File: config.mk
export PLATFORM = ihp-sg13g2
export DESIGN_NAME = envase_vedacao
export DESIGN_NICKNAME = d
export VERILOG_FILES = /design/src/rtl/envase_pkg.sv /design/src/rtl/contador_lote.sv /design/src/rtl/envase_vedacao.sv
export SDC_FILE = /design/constraint.sdc
export NUM_CORES = 1
export LEC_CHECK = 0
export BUFFER_PORTS_ARGS = -buffer_cell sg13g2_buf_4
export CAP_MARGIN = 5
export CORE_ASPECT_RATIO = 1.4
export CORE_MARGIN = 22
export CORE_UTILIZATION = 35
export CTS_BUF_LIST = sg13g2_buf_4 sg13g2_buf_8 sg13g2_buf_16
export DETAILED_ROUTE_END_ITERATION = 6
export GPL_TIMING_DRIVEN = 0
export PLACE_DENSITY = 0.6
export SKIP_LAST_GASP = 1
export SLEW_MARGIN = 20
export SYNTH_ARGS = -nofsm -noshare
export SYNTH_HDL_FRONTEND = slang
export SYNTH_SLANG_ARGS = --single-unit
File: constraint.sdc
create_clock -name clk -period 2.5 [get_ports clk]
set_input_delay 0.125 -clock clk [delete_from_list [all_inputs] [get_ports clk]]
set_output_delay 0.125 -clock clk [all_outputs]
set_load 0.05 [all_outputs]
File: src/rtl/envase_pkg.sv
// rtl/envase_pkg.sv - shared state encoding and default parameters for the filling/corking station
package envase_pkg;

    typedef enum logic [2:0] {
        IDLE         = 3'd0,
        TRANSPORTE   = 3'd1,
        ENCHIMENTO   = 3'd2,
        ESPERA_ROLHA = 3'd3,
        VEDACAO      = 3'd4,
        SAIDA        = 3'd5,
        FALHA        = 3'd6
    } estado_t;

    localparam logic [7:0] FILL_TIMEOUT_DEF = 8'd50;
    localparam logic [7:0] CAP_CYCLES_DEF   = 8'd4;
    localparam logic [3:0] BATCH_SIZE_DEF   = 4'd12;

endpackage

File: src/rtl/contador_lote.sv
// rtl/contador_lote.sv - bottles-per-batch counter with wrap and saturating batch total
module contador_lote
    import envase_pkg::*;
#(
    parameter logic [3:0] BATCH_SIZE = BATCH_SIZE_DEF
) (
    input  logic       clk,
    input  logic       reset,
    input  logic       incr,
    output logic [3:0] garrafas_lote,
    output logic [7:0] lotes
);

    always_ff @(posedge clk) begin
        if (reset) begin
            garrafas_lote <= 4'd0;
            lotes         <= 8'd0;
        end else if (incr) begin
            if (garrafas_lote == BATCH_SIZE - 4'd1) begin
                garrafas_lote <= 4'd0;
                // batch total sticks at its ceiling while bottles keep wrapping
                if (lotes != 8'hFF) begin
                    lotes <= lotes + 8'd1;
                end
            end else begin
                garrafas_lote <= garrafas_lote + 4'd1;
            end
        end
    end

endmodule

File: src/rtl/envase_vedacao.sv
// rtl/envase_vedacao.sv - one-bottle-at-a-time fill and cork station controller
module envase_vedacao
    import envase_pkg::*;
#(
    parameter logic [7:0] FILL_TIMEOUT = FILL_TIMEOUT_DEF,
    parameter logic [7:0] CAP_CYCLES   = CAP_CYCLES_DEF,
    parameter logic [3:0] BATCH_SIZE   = BATCH_SIZE_DEF
) (
    input  logic       clk,
    input  logic       reset,
    input  logic       start,
    input  logic       sensor_garrafa,
    input  logic       sensor_nivel,
    input  logic [7:0] rolhas_linha,
    input  logic       reconhece_falha,
    output logic       motor_esteira,
    output logic       valvula,
    output logic       vedar,
    output logic       done,
    output logic       alarme_sem_rolha,
    output logic       alarme_enchimento,
    output logic [3:0] garrafas_lote,
    output logic [7:0] lotes,
    output logic [2:0] estado
);

    estado_t    st;
    estado_t    nxt;
    logic [7:0] timer;
    logic       incr;

    always_comb begin
        nxt = st;
        unique case (st)
            IDLE:         if (start) nxt = TRANSPORTE;
            TRANSPORTE: begin
                if (!start)              nxt = IDLE;
                else if (sensor_garrafa) nxt = ENCHIMENTO;
            end
            ENCHIMENTO: begin
                // a level hit in the timeout cycle still completes the bottle
                if (sensor_nivel)                         nxt = (rolhas_linha != 8'd0) ? VEDACAO : ESPERA_ROLHA;
                else if (timer == FILL_TIMEOUT - 8'd1)    nxt = FALHA;
            end
            ESPERA_ROLHA: if (rolhas_linha != 8'd0) nxt = VEDACAO;
            VEDACAO:      if (timer == CAP_CYCLES - 8'd1) nxt = SAIDA;
            SAIDA:        if (!sensor_garrafa) nxt = start ? TRANSPORTE : IDLE;
            FALHA:        if (reconhece_falha) nxt = IDLE;
            default:      nxt = IDLE;
        endcase
    end

    assign incr = (st == VEDACAO) && (nxt == SAIDA);

    // outputs are decoded from the next state so they register alongside it
    always_ff @(posedge clk) begin
        if (reset) begin
            st                <= IDLE;
            timer             <= 8'd0;
            motor_esteira     <= 1'b0;
            valvula           <= 1'b0;
            vedar             <= 1'b0;
            done              <= 1'b0;
            alarme_sem_rolha  <= 1'b0;
            alarme_enchimento <= 1'b0;
        end else begin
            st                <= nxt;
            timer             <= (nxt != st) ? 8'd0 : timer + 8'd1;
            motor_esteira     <= (nxt == TRANSPORTE) || (nxt == SAIDA);
            valvula           <= (nxt == ENCHIMENTO);
            vedar             <= (nxt == VEDACAO);
            done              <= incr;
            alarme_sem_rolha  <= (nxt == ESPERA_ROLHA);
            alarme_enchimento <= (nxt == FALHA);
        end
    end

    assign estado = st;

    contador_lote #(
        .BATCH_SIZE (BATCH_SIZE)
    ) u_contador_lote (
        .clk           (clk),
        .reset         (reset),
        .incr          (incr),
        .garrafas_lote (garrafas_lote),
        .lotes         (lotes)
    );

endmodule

==> results_dict.tcl, run 1 <==
set metrics [dict create \
    numClockSinks 29 \
    numCtsBuffers 9 \
    areaGrowthSynthToFinish_pct 31.6 \
    synth.avg_cell_area_um2 17.6 \
    rows 27 \
    routed_wirelength_um 4930 \
    rr_startpoint "estado[0]$_SDFF_PP0_" \
    cp.depth 9 \
    fin_crit_ns 1.61 \
    hold_viol 0 \
    gp_congestion 0.473 \
    cts_setup_buffers 0 \
    cp_data_arrival_time_ns 1.68 \
    grt_pass1_vias 1320 \
    fin_worst_skew_ns 0.00539 \
    cpPeakStageDelay_ns 0.21 \
    power_density_nw_per_um2 262 \
    max_freq_ghz 0.620 \
    yosysSeqAreaShare 0.519 \
    clock_path_buffers 2 \
    nets 247 \
    grt_setup_unrepaired "no" \
    end_kind "flip-flop" \
    place_hpwl_um 3840 \
    crit_slowest_cell "a22oi_1" \
    cts_tree "built" \
    tapCellCount 0 \
    synth.distinct_cells 31 \
    wl_per_cell_um 21.1 \
    grt_max_degree 9 \
    power_switching_share 0.157 \
    die_x_um 119 \
    post-route-util 0.475 \
    reg2regPathDepth 9 \
    h-tree-depth 3 \
    drc_errors 0 \
    combPwrFrac 0.064 \
    cp-endpoint "timer[7]$_SDFF_PP0_" \
    port-buffer-count 33 \
    top_layer "Metal4" \
    drt_iter0_markers 84 \
    n_fill_cell 469 \
    cts_resized 0 \
    yosys_register_bits 29 \
    start_kind "flip-flop" \
    cts-root-buf "buf_4" \
    core_um2 7590 \
    tightest_slew_ns 0.332 \
    slew_headroom 0.868 \
    worstPathMaxFanout 8 \
    path_cells "buf_8, buf_1, nor4_2, nor2b_2, buf_1, a22oi_1, and3_1, buf_4, nor4_1" \
    grt_antenna_before_repair 0 \
    cp-startpoint "estado[0]$_SDFF_PP0_" \
    overflow 0 \
    r2r_end "timer[7]$_SDFF_PP0_" \
    die_h_um 149 \
    diodes 0 \
    power.switching_w 0.000148 \
    io_pins 35 \
    cts-hold-fix-buffers 0 \
    intPower_w 0.000796 \
    critPathBufInv 4 \
    clk_pin_slew_ns 0.04 \
    path_class "reg2reg" \
    die_area_um2 17700 \
    synth_area_um2 2740 \
    outcome "complete, no violations" \
    grtUsageTotal 0.0423 \
    p_clk_frac 0.259 \
    setup_viol 0 \
    critPathRequiredTime_ns 2.57 \
    wl_metal2_um 3010 \
    clk_latency_ns 0.22 \
    layout_commonest_cell "buf_4" \
    hold_path_class "in2reg" \
    seqPwrFrac 0.677 \
    ys_warn_count 1 \
    crit_family "simple AND/OR/NAND/NOR gates" \
    peakVddDrop_v 0.00200 \
    finalPower_w 0.000944 \
    cp_common_cell "buf_1" \
    fin_crit_sh 0.645 \
    synthCells 156 \
    wl_metal4_um 30 \
    power.leakage_nw 264 \
    drv_cap 0 \
    grt_pass1_wl_um 7700 \
    drv_slew 0 \
    drv_fanout 0 \
    num_vias 1265 \
    viasPerCell 5.41 \
    most-common-layout-cells "buf_4 (43), dfrbpq_1 (29), tiehi (29)" \
    metal3_length_um 1890 \
    r2r_slack_ns 0.89 \
    ant_nets 0 \
    drive_gt1_frac 0.222 \
    firstDrtPassIters 4 \
    setup-tns-final_ns 0 \
    initial_core_util 0.361 \
]
cell usage after synthesis, drive strengths merged:
library cell	number	share of area
nand4	5	0.020
nand2	8	0.023
nor3	3	0.0099
or3	6	0.028
xor2	4	0.021
a21oi	12	0.042
nor2b	3	0.011
a22oi	2	0.0079
dfrbpq	29	0.52
o21ai	8	0.027
buf	6	0.031
nand2b	4	0.015
nand3	5	0.017
and4	2	0.011
a221oi	2	0.011
inv	7	0.014
nor2	15	0.040
and3	5	0.023
and2	7	0.023
nor4	14	0.064
xnor2	7	0.037
a21o	1	0.0046
tiehi	1	0.0027
per-stage QoR:
step / hold WS, ns / setup WS (ns) / std cells / instance area (µm²)
final: 0.168 / 0.888 / 234 / 3600
after global routing: 0.173 / 0.719 / 234 / 3600
after CTS: 0.162 / 0.864 / 234 / 3600
after detailed placement: 0.319 / 0.893 / 222 / 3460
after global placement: 0.303 / 1.04 / 217 / 3420
after floorplan: 0.317 / 1.16 / 184 / 2940
routing by layer:
metal | global-route usage | vias up
Metal1 | - | 705
Metal3 | 0.0593 | 4
Metal4 | 0 | 0
Metal5 | 0 | -
Metal2 | 0.117 | 556
registers in the layout (all words and copies together) (netlist names):
signal                         cells
done                               1
estado                             3
alarme_enchimento                  1
alarme_sem_rolha                   1
valvula                            1
u_contador_lote.lotes              8
vedar                              1
motor_esteira                      1
timer                              8
u_contador_lote.garrafas_lote      4
how the worst min path moves through the flow:
stage | from | endpoint | slack, ns | cells past startpoint
2_1_floorplan | reset | u_contador_lote.lotes[1]$_SDFFE_PP0P_ | 0.32 | 2
3_3_place_gp | u_contador_lote.lotes[7]$_SDFFE_PP0P_ | u_contador_lote.lotes[7]$_SDFFE_PP0P_ | 0.30 | 2
3_5_place_dp | u_contador_lote.garrafas_lote[2]$_SDFFE_PP0P_ | u_contador_lote.garrafas_lote[2]$_SDFFE_PP0P_ | 0.32 | 2
4_1_cts | reset | u_contador_lote.lotes[2]$_SDFFE_PP0P_ | 0.16 | 2
5_1_grt | reset | u_contador_lote.lotes[2]$_SDFFE_PP0P_ | 0.17 | 2
6_report | reset | u_contador_lote.lotes[2]$_SDFFE_PP0P_ | 0.17 | 2
final cells by class:
| cell class | instances | area [µm²] | area share |
|---|---|---|---|
| Tie cell | 29 | 210 | 0.0584 |
| Timing Repair Buffer | 38 | 515 | 0.143 |
| Inverter | 7 | 38.1 | 0.0106 |
| Multi-Input combinational cell | 113 | 1190 | 0.329 |
| Clock buffer | 9 | 131 | 0.0363 |
| Buffer | 6 | 85.3 | 0.0237 |
| Clock inverter | 3 | 16.3 | 0.00453 |
| Sequential cell | 29 | 1420 | 0.394 |
kinds of logic after synthesis:
logic type / synth area share
XOR/XNOR: 0.0583
AND/OR/NAND/NOR: 0.284
buffers and inverters: 0.0451
other: 0.00265
flip-flops: 0.519
AO/OA/AOI/OAI: 0.0914
power groups by stage:
stage | Clock [W] | Combinational (W) | Sequential [W]
floorplan | 0 | 0.0000304 | 0.000651
global placement | 0 | 0.0000577 | 0.000646
detailed placement | 0 | 0.0000598 | 0.000646
CTS | 0.000255 | 0.0000600 | 0.000639
global route | 0.000275 | 0.0000663 | 0.000640
finish | 0.000245 | 0.0000601 | 0.000640
No activity file was read; power rests on OpenSTA's default activity.
==> run 2, diff against run 1 <==
==> constraint.sdc (replaced) <==
create_clock -name clk -period 1.6 [get_ports clk]
set_input_delay 0.08 -clock clk [delete_from_list [all_inputs] [get_ports clk]]
set_output_delay 0.08 -clock clk [all_outputs]
set_load 0.05 [all_outputs]
==> run 2 against run 1 <==
  * Sequential share of layout area down 0.47 points
  * Maximum frequency up 12%
  * Clock skew about the same
  * Count of clock-buffer cells in the layout unchanged
  * Utilization up 0.57 points
  * Global-route usage up 0.059 points
  * Setup slack worse by 0.73 ns
==> results_dict.tcl, run 2 (synthesis results as in run 1) <==
set metrics [dict create \
    viasPerCell 5.40 \
    cts_tree "built" \
    whs_ns 0.120 \
    power_switching_share 0.158 \
    power.leakage_nw 261 \
    clk_latency_ns 0.22 \
    most-common-layout-cells "buf_4 (43), dfrbpq_1 (29), tiehi (29)" \
    die_area_um2 17700 \
    core_um2 7590 \
    firstDrtPassIters 4 \
    grt_pass1_vias 1336 \
    fin_crit_ns 1.44 \
    nets 252 \
    wl_metal2_um 3110 \
    wl_metal4_um 40 \
    die_h_um 149 \
    cp_data_arrival_time_ns 1.53 \
    place_inst 222 \
    combPwrFrac 0.066 \
    intPower_w 0.00125 \
    grt_antenna_before_repair 0 \
    h-tree-depth 3 \
    largest_registers "timer: 8 flops, u_contador_lote.lotes: 8 flops, u_contador_lote.garrafas_lote: 4 flops" \
    fin_crit_sh 0.903 \
    post-route-util 0.480 \
    drt_iter0_markers 91 \
    areaGrowthSynthToFinish_pct 33.2 \
    drc_errors 0 \
    rows 27 \
    setup_viol 0 \
    instances_no_fill 239 \
    gp_congestion 0.473 \
    routed_wirelength_um 5080 \
    drv_cap 0 \
    drive_gt1_frac 0.234 \
    grt_pass1_wl_um 7820 \
    hold_depth 2 \
    overflow 0 \
    start_kind "flip-flop" \
    layout_commonest_cell "buf_4" \
    worstPathMaxFanout 8 \
    tightest_slew_ns 0.293 \
    slew_headroom 0.883 \
    path_class "reg2reg" \
    numCtsBuffers 9 \
    tapCellCount 0 \
    num_vias 1291 \
    ant_nets 0 \
    drv_slew 0 \
    power_density_nw_per_um2 406 \
    p_clk_frac 0.259 \
    metal3_length_um 1930 \
    clock_path_buffers 2 \
    reg2regPathDepth 8 \
    end_kind "flip-flop" \
    peakVddDrop_v 0.00312 \
    critPathRequiredTime_ns 1.69 \
    grt_max_degree 9 \
    hold_path_class "in2reg" \
    fin_worst_skew_ns 0.00568 \
    diodes 0 \
    setup-tns-final_ns 0 \
    fin_ws_ns 0.156 \
    die_x_um 119 \
    io_pins 35 \
    drv_fanout 0 \
    numClockSinks 29 \
    clk_pin_slew_ns 0.04 \
    grtUsageTotal 0.0428 \
    port-buffer-count 33 \
    power.switching_w 0.000233 \
    place_ws_ns -0.00695 \
    n_fill_cell 471 \
    max_freq_ghz 0.692 \
    hold_viol 0 \
    grt_setup_unrepaired "no" \
    outcome "complete, no violations" \
    initial_core_util 0.361 \
    cts-root-buf "buf_4" \
    place_hpwl_um 3840 \
    wl_per_cell_um 21.3 \
    seqPwrFrac 0.676 \
]
## run 2: area by class of cell
class	count	area, µm²	area share
flip-flops and latches	29	1420	0.390
multi-input cells	113	1190	0.325
repair buffers	43	559	0.153
tie cells	29	210	0.0577
clock buffers	9	131	0.0358
plain buffers	6	85.3	0.0234
inverters	7	38.1	0.0104
clock inverters	3	16.3	0.00448
## run 2: what timing repair did
item | CTS | global route
hold buffers | 0 | 0
resized for setup | 0 | 2
endpoints found under the setup margin | 7 | 21
pin swaps | 0 | 2
setup buffers | 2 | 3
## run 2: stage by stage
step / cell area (µm²) / total power (W)
2_1_floorplan: 2940 / 0.00107
3_3_place_gp: 3420 / 0.00110
3_5_place_dp: 3460 / 0.00110
4_1_cts: 3620 / 0.00149
5_1_grt: 3650 / 0.00154
6_report: 3650 / 0.00148
## run 2: power by group through the flow
stage          registers (W)  clock network (W)  logic (W)
3_3_place_gp         0.00101                  0  0.0000901
3_5_place_dp         0.00101                  0  0.0000934
4_1_cts             0.000999           0.000399  0.0000960
2_1_floorplan        0.00102                  0  0.0000475
6_report            0.000999           0.000383  0.0000973
5_1_grt             0.000999           0.000429   0.000107
## run 2: critical path, stage by stage, from the launching register on
cell	delay, ns
dfrbpq_1	0.19
buf_8	0.08
buf_2	0.12
nor4_2	0.10
nor2b_2	0.14
buf_2	0.14
nand4_1	0.26
or3_1	0.20
a21oi_1	0.08
## run 2: metal layers
layer / part of all wire / GRT usage / up-vias
Metal1: - / - / 716
Metal2: 0.61 / 0.120 / 565
Metal3: 0.38 / 0.0597 / 10
Metal4: 0.0079 / 0 / 0
Metal5: 0 / 0 / -
## run 2: worst paths after layout
| kind | from | slack, ns | endpoint |
|---|---|---|---|
| worst max-delay path | estado[0]$_SDFF_PP0_ | 0.16 | u_contador_lote.lotes[4]$_SDFFE_PP0P_ |
| worst min-delay path | reset | 0.12 | u_contador_lote.lotes[2]$_SDFFE_PP0P_ |
| worst max register to register | estado[0]$_SDFF_PP0_ | 0.16 | u_contador_lote.lotes[4]$_SDFFE_PP0P_ |
| worst min register to register | u_contador_lote.garrafas_lote[2]$_SDFFE_PP0P_ | 0.32 | u_contador_lote.garrafas_lote[2]$_SDFFE_PP0P_ |
==> run 3, diff against run 2 <==
--- a/config.mk
+++ b/config.mk
@@ -8,7 +8,7 @@
 export BUFFER_PORTS_ARGS = -buffer_cell sg13g2_buf_4
 export CAP_MARGIN = 5
 export CORE_ASPECT_RATIO = 1.4
-export CORE_MARGIN = 22
+export CORE_MARGIN = 17
 export CORE_UTILIZATION = 35
 export CTS_BUF_LIST = sg13g2_buf_4 sg13g2_buf_8 sg13g2_buf_16
 export DETAILED_ROUTE_END_ITERATION = 6
==> run 3 against run 2 <==
  * Utilization is 0.072 points higher
  * Critical endpoint is now u_contador_lote.lotes[1]$_SDFFE_PP0P_
  * Critical path depth unchanged
  * Global-route usage rose by 0.57 points
  * Count of clock-buffer cells in the layout did not move
  * Routed wire length fell by 7.0%
  * Combinational power rose by 0.5%
  * Worst hold slack got worse by 0.00068 ns
  * Die area down 15%
==> results_dict.tcl, run 3 (synthesis results as in run 1) <==
set metrics [dict create \
    worstPathMaxFanout 8 \
    diodes 0 \
    clk_latency_ns 0.22 \
    path_cells "buf_8, buf_1, nand2b_2, nor4_2, buf_8, nand4_1, or3_1, a21oi_1" \
    wl_per_cell_um 19.8 \
    drt_iter0_markers 61 \
    num_vias 1255 \
    crit_slowest_cell "nand4_1" \
    h-tree-depth 3 \
    numClockSinks 29 \
    fin_worst_skew_ns 0.00371 \
    grt_pass1_wl_um 7800 \
    cts-root-buf "buf_4" \
    gp_congestion 0.462 \
    path_class "reg2reg" \
    io_pins 35 \
    drv_cap 0 \
    cts-hold-fix-buffers 0 \
    die_area_um2 15100 \
    fin_crit_ns 1.43 \
    nets 251 \
    clk_pin_slew_ns 0.04 \
    drv_fanout 0 \
    hold_path_class "in2reg" \
    wl_metal2_um 2830 \
    power_density_nw_per_um2 406 \
    max_freq_ghz 0.698 \
    fin_ws_ns 0.166 \
    tightest_slew_ns 0.299 \
    critPathRequiredTime_ns 1.69 \
    overflow 0 \
    metal2_usage 0.137 \
    firstDrtPassIters 4 \
    core_um2 7590 \
    setup_viol 0 \
    layout_commonest_cell "buf_4" \
    outcome "complete, no violations" \
    largest_registers "timer: 8 flops, u_contador_lote.lotes: 8 flops, u_contador_lote.garrafas_lote: 4 flops" \
    rows 27 \
    metal3_length_um 1800 \
    start_kind "flip-flop" \
    grt.busiest_layer "Metal2" \
    ant_nets 0 \
    grt_setup_unrepaired "no" \
    initial_core_util 0.361 \
    viasPerCell 5.27 \
    fin_crit_sh 0.896 \
    peakVddDrop_v 0.00254 \
    die_x_um 109 \
    gr-usage-metal4 0 \
    grt_pass1_vias 1364 \
    grtUsageTotal 0.0486 \
    power.leakage_nw 264 \
    place_hpwl_um 3620 \
    drv_slew 0 \
    numCtsBuffers 9 \
    areaGrowthSynthToFinish_pct 33.4 \
    drc_errors 0 \
    hold_viol 0 \
    routed_wirelength_um 4720 \
    setup-tns-final_ns 0 \
    grt_util_metal3 0.0672 \
    most-common-layout-cells "buf_4 (43), dfrbpq_1 (29), tiehi (29)" \
    cts_tree "built" \
    grt_max_degree 9 \
    slew_headroom 0.881 \
    cpPeakStageDelay_ns 0.26 \
    tapCellCount 0 \
    grt_antenna_before_repair 0 \
    place_ws_ns 0.00295 \
    die_h_um 139 \
    drive_gt1_frac 0.231 \
    end_kind "flip-flop" \
    clock_path_buffers 2 \
    cp_common_cell "buf_8" \
    cp_data_arrival_time_ns 1.53 \
    port-buffer-count 33 \
    wl_metal4_um 89 \
]
[run 3: cell count changes in the layout (fill, tap and decap cells not counted), sizes merged]
cell,delta
buf,-1
[run 3: final cells by class]
cell class                 count  area, µm²
tie                           29        210
multi-input combinational    113       1190
buffer                         6       85.3
clock inverter                 3       16.3
fill                         462       3940
sequential                    29       1420
inverter                       7       38.1
clock buffer                   9        131
timing repair buffer          42        564
[run 3: report_power, final]
group | switching [W] | internal, W
combinational | 0.0000546 | 0.0000431
sequential | 0.00000650 | 0.000993
clock | 0.000174 | 0.000211
total | 0.000235 | 0.00125
[run 3: what timing repair did]
| action | 4_1_cts | 5_1_grt |
|---|---|---|
| setup buffers | 3 | 1 |
| gates resized for setup | 0 | 2 |
| setup endpoints to repair | 5 | 21 |
| pin swaps | 0 | 3 |
[run 3: metrics by stage]
step                power (W)  cells  hold WS [ns]  utilization  cell area [µm²]
finish                0.00148    238         0.120        0.481             3650
detailed placement    0.00110    222         0.311        0.455             3460
global placement      0.00110    217         0.305        0.450             3420
CTS                   0.00150    237         0.108        0.477             3630
floorplan             0.00107    184         0.272            -             2940
global route          0.00155    238         0.132        0.481             3650
[run 3: per-layer routing]
metal / part of all wire / vias up
Metal1: - / 715
Metal3: 0.38 / 12
Metal5: 0 / -
Metal2: 0.60 / 528
Metal4: 0.019 / 0
[run 3: worst max-delay path: cells and delay by family (launching register included)]
family          cells  cell delay [ns]
compound gates      1             0.08
buf+inv             3             0.34
flops               1             0.20
simple gates        4             0.68
[run 3: final timing paths]
kind	slack, ns	start	cells past startpoint	end
min reg2reg	0.31	u_contador_lote.lotes[7]$_SDFFE_PP0P_	2	u_contador_lote.lotes[7]$_SDFFE_PP0P_
max	0.17	estado[2]$_SDFF_PP0_	8	u_contador_lote.lotes[1]$_SDFFE_PP0P_
min	0.12	reset	2	u_contador_lote.lotes[5]$_SDFFE_PP0P_
max reg2reg	0.17	estado[2]$_SDFF_PP0_	8	u_contador_lote.lotes[1]$_SDFFE_PP0P_
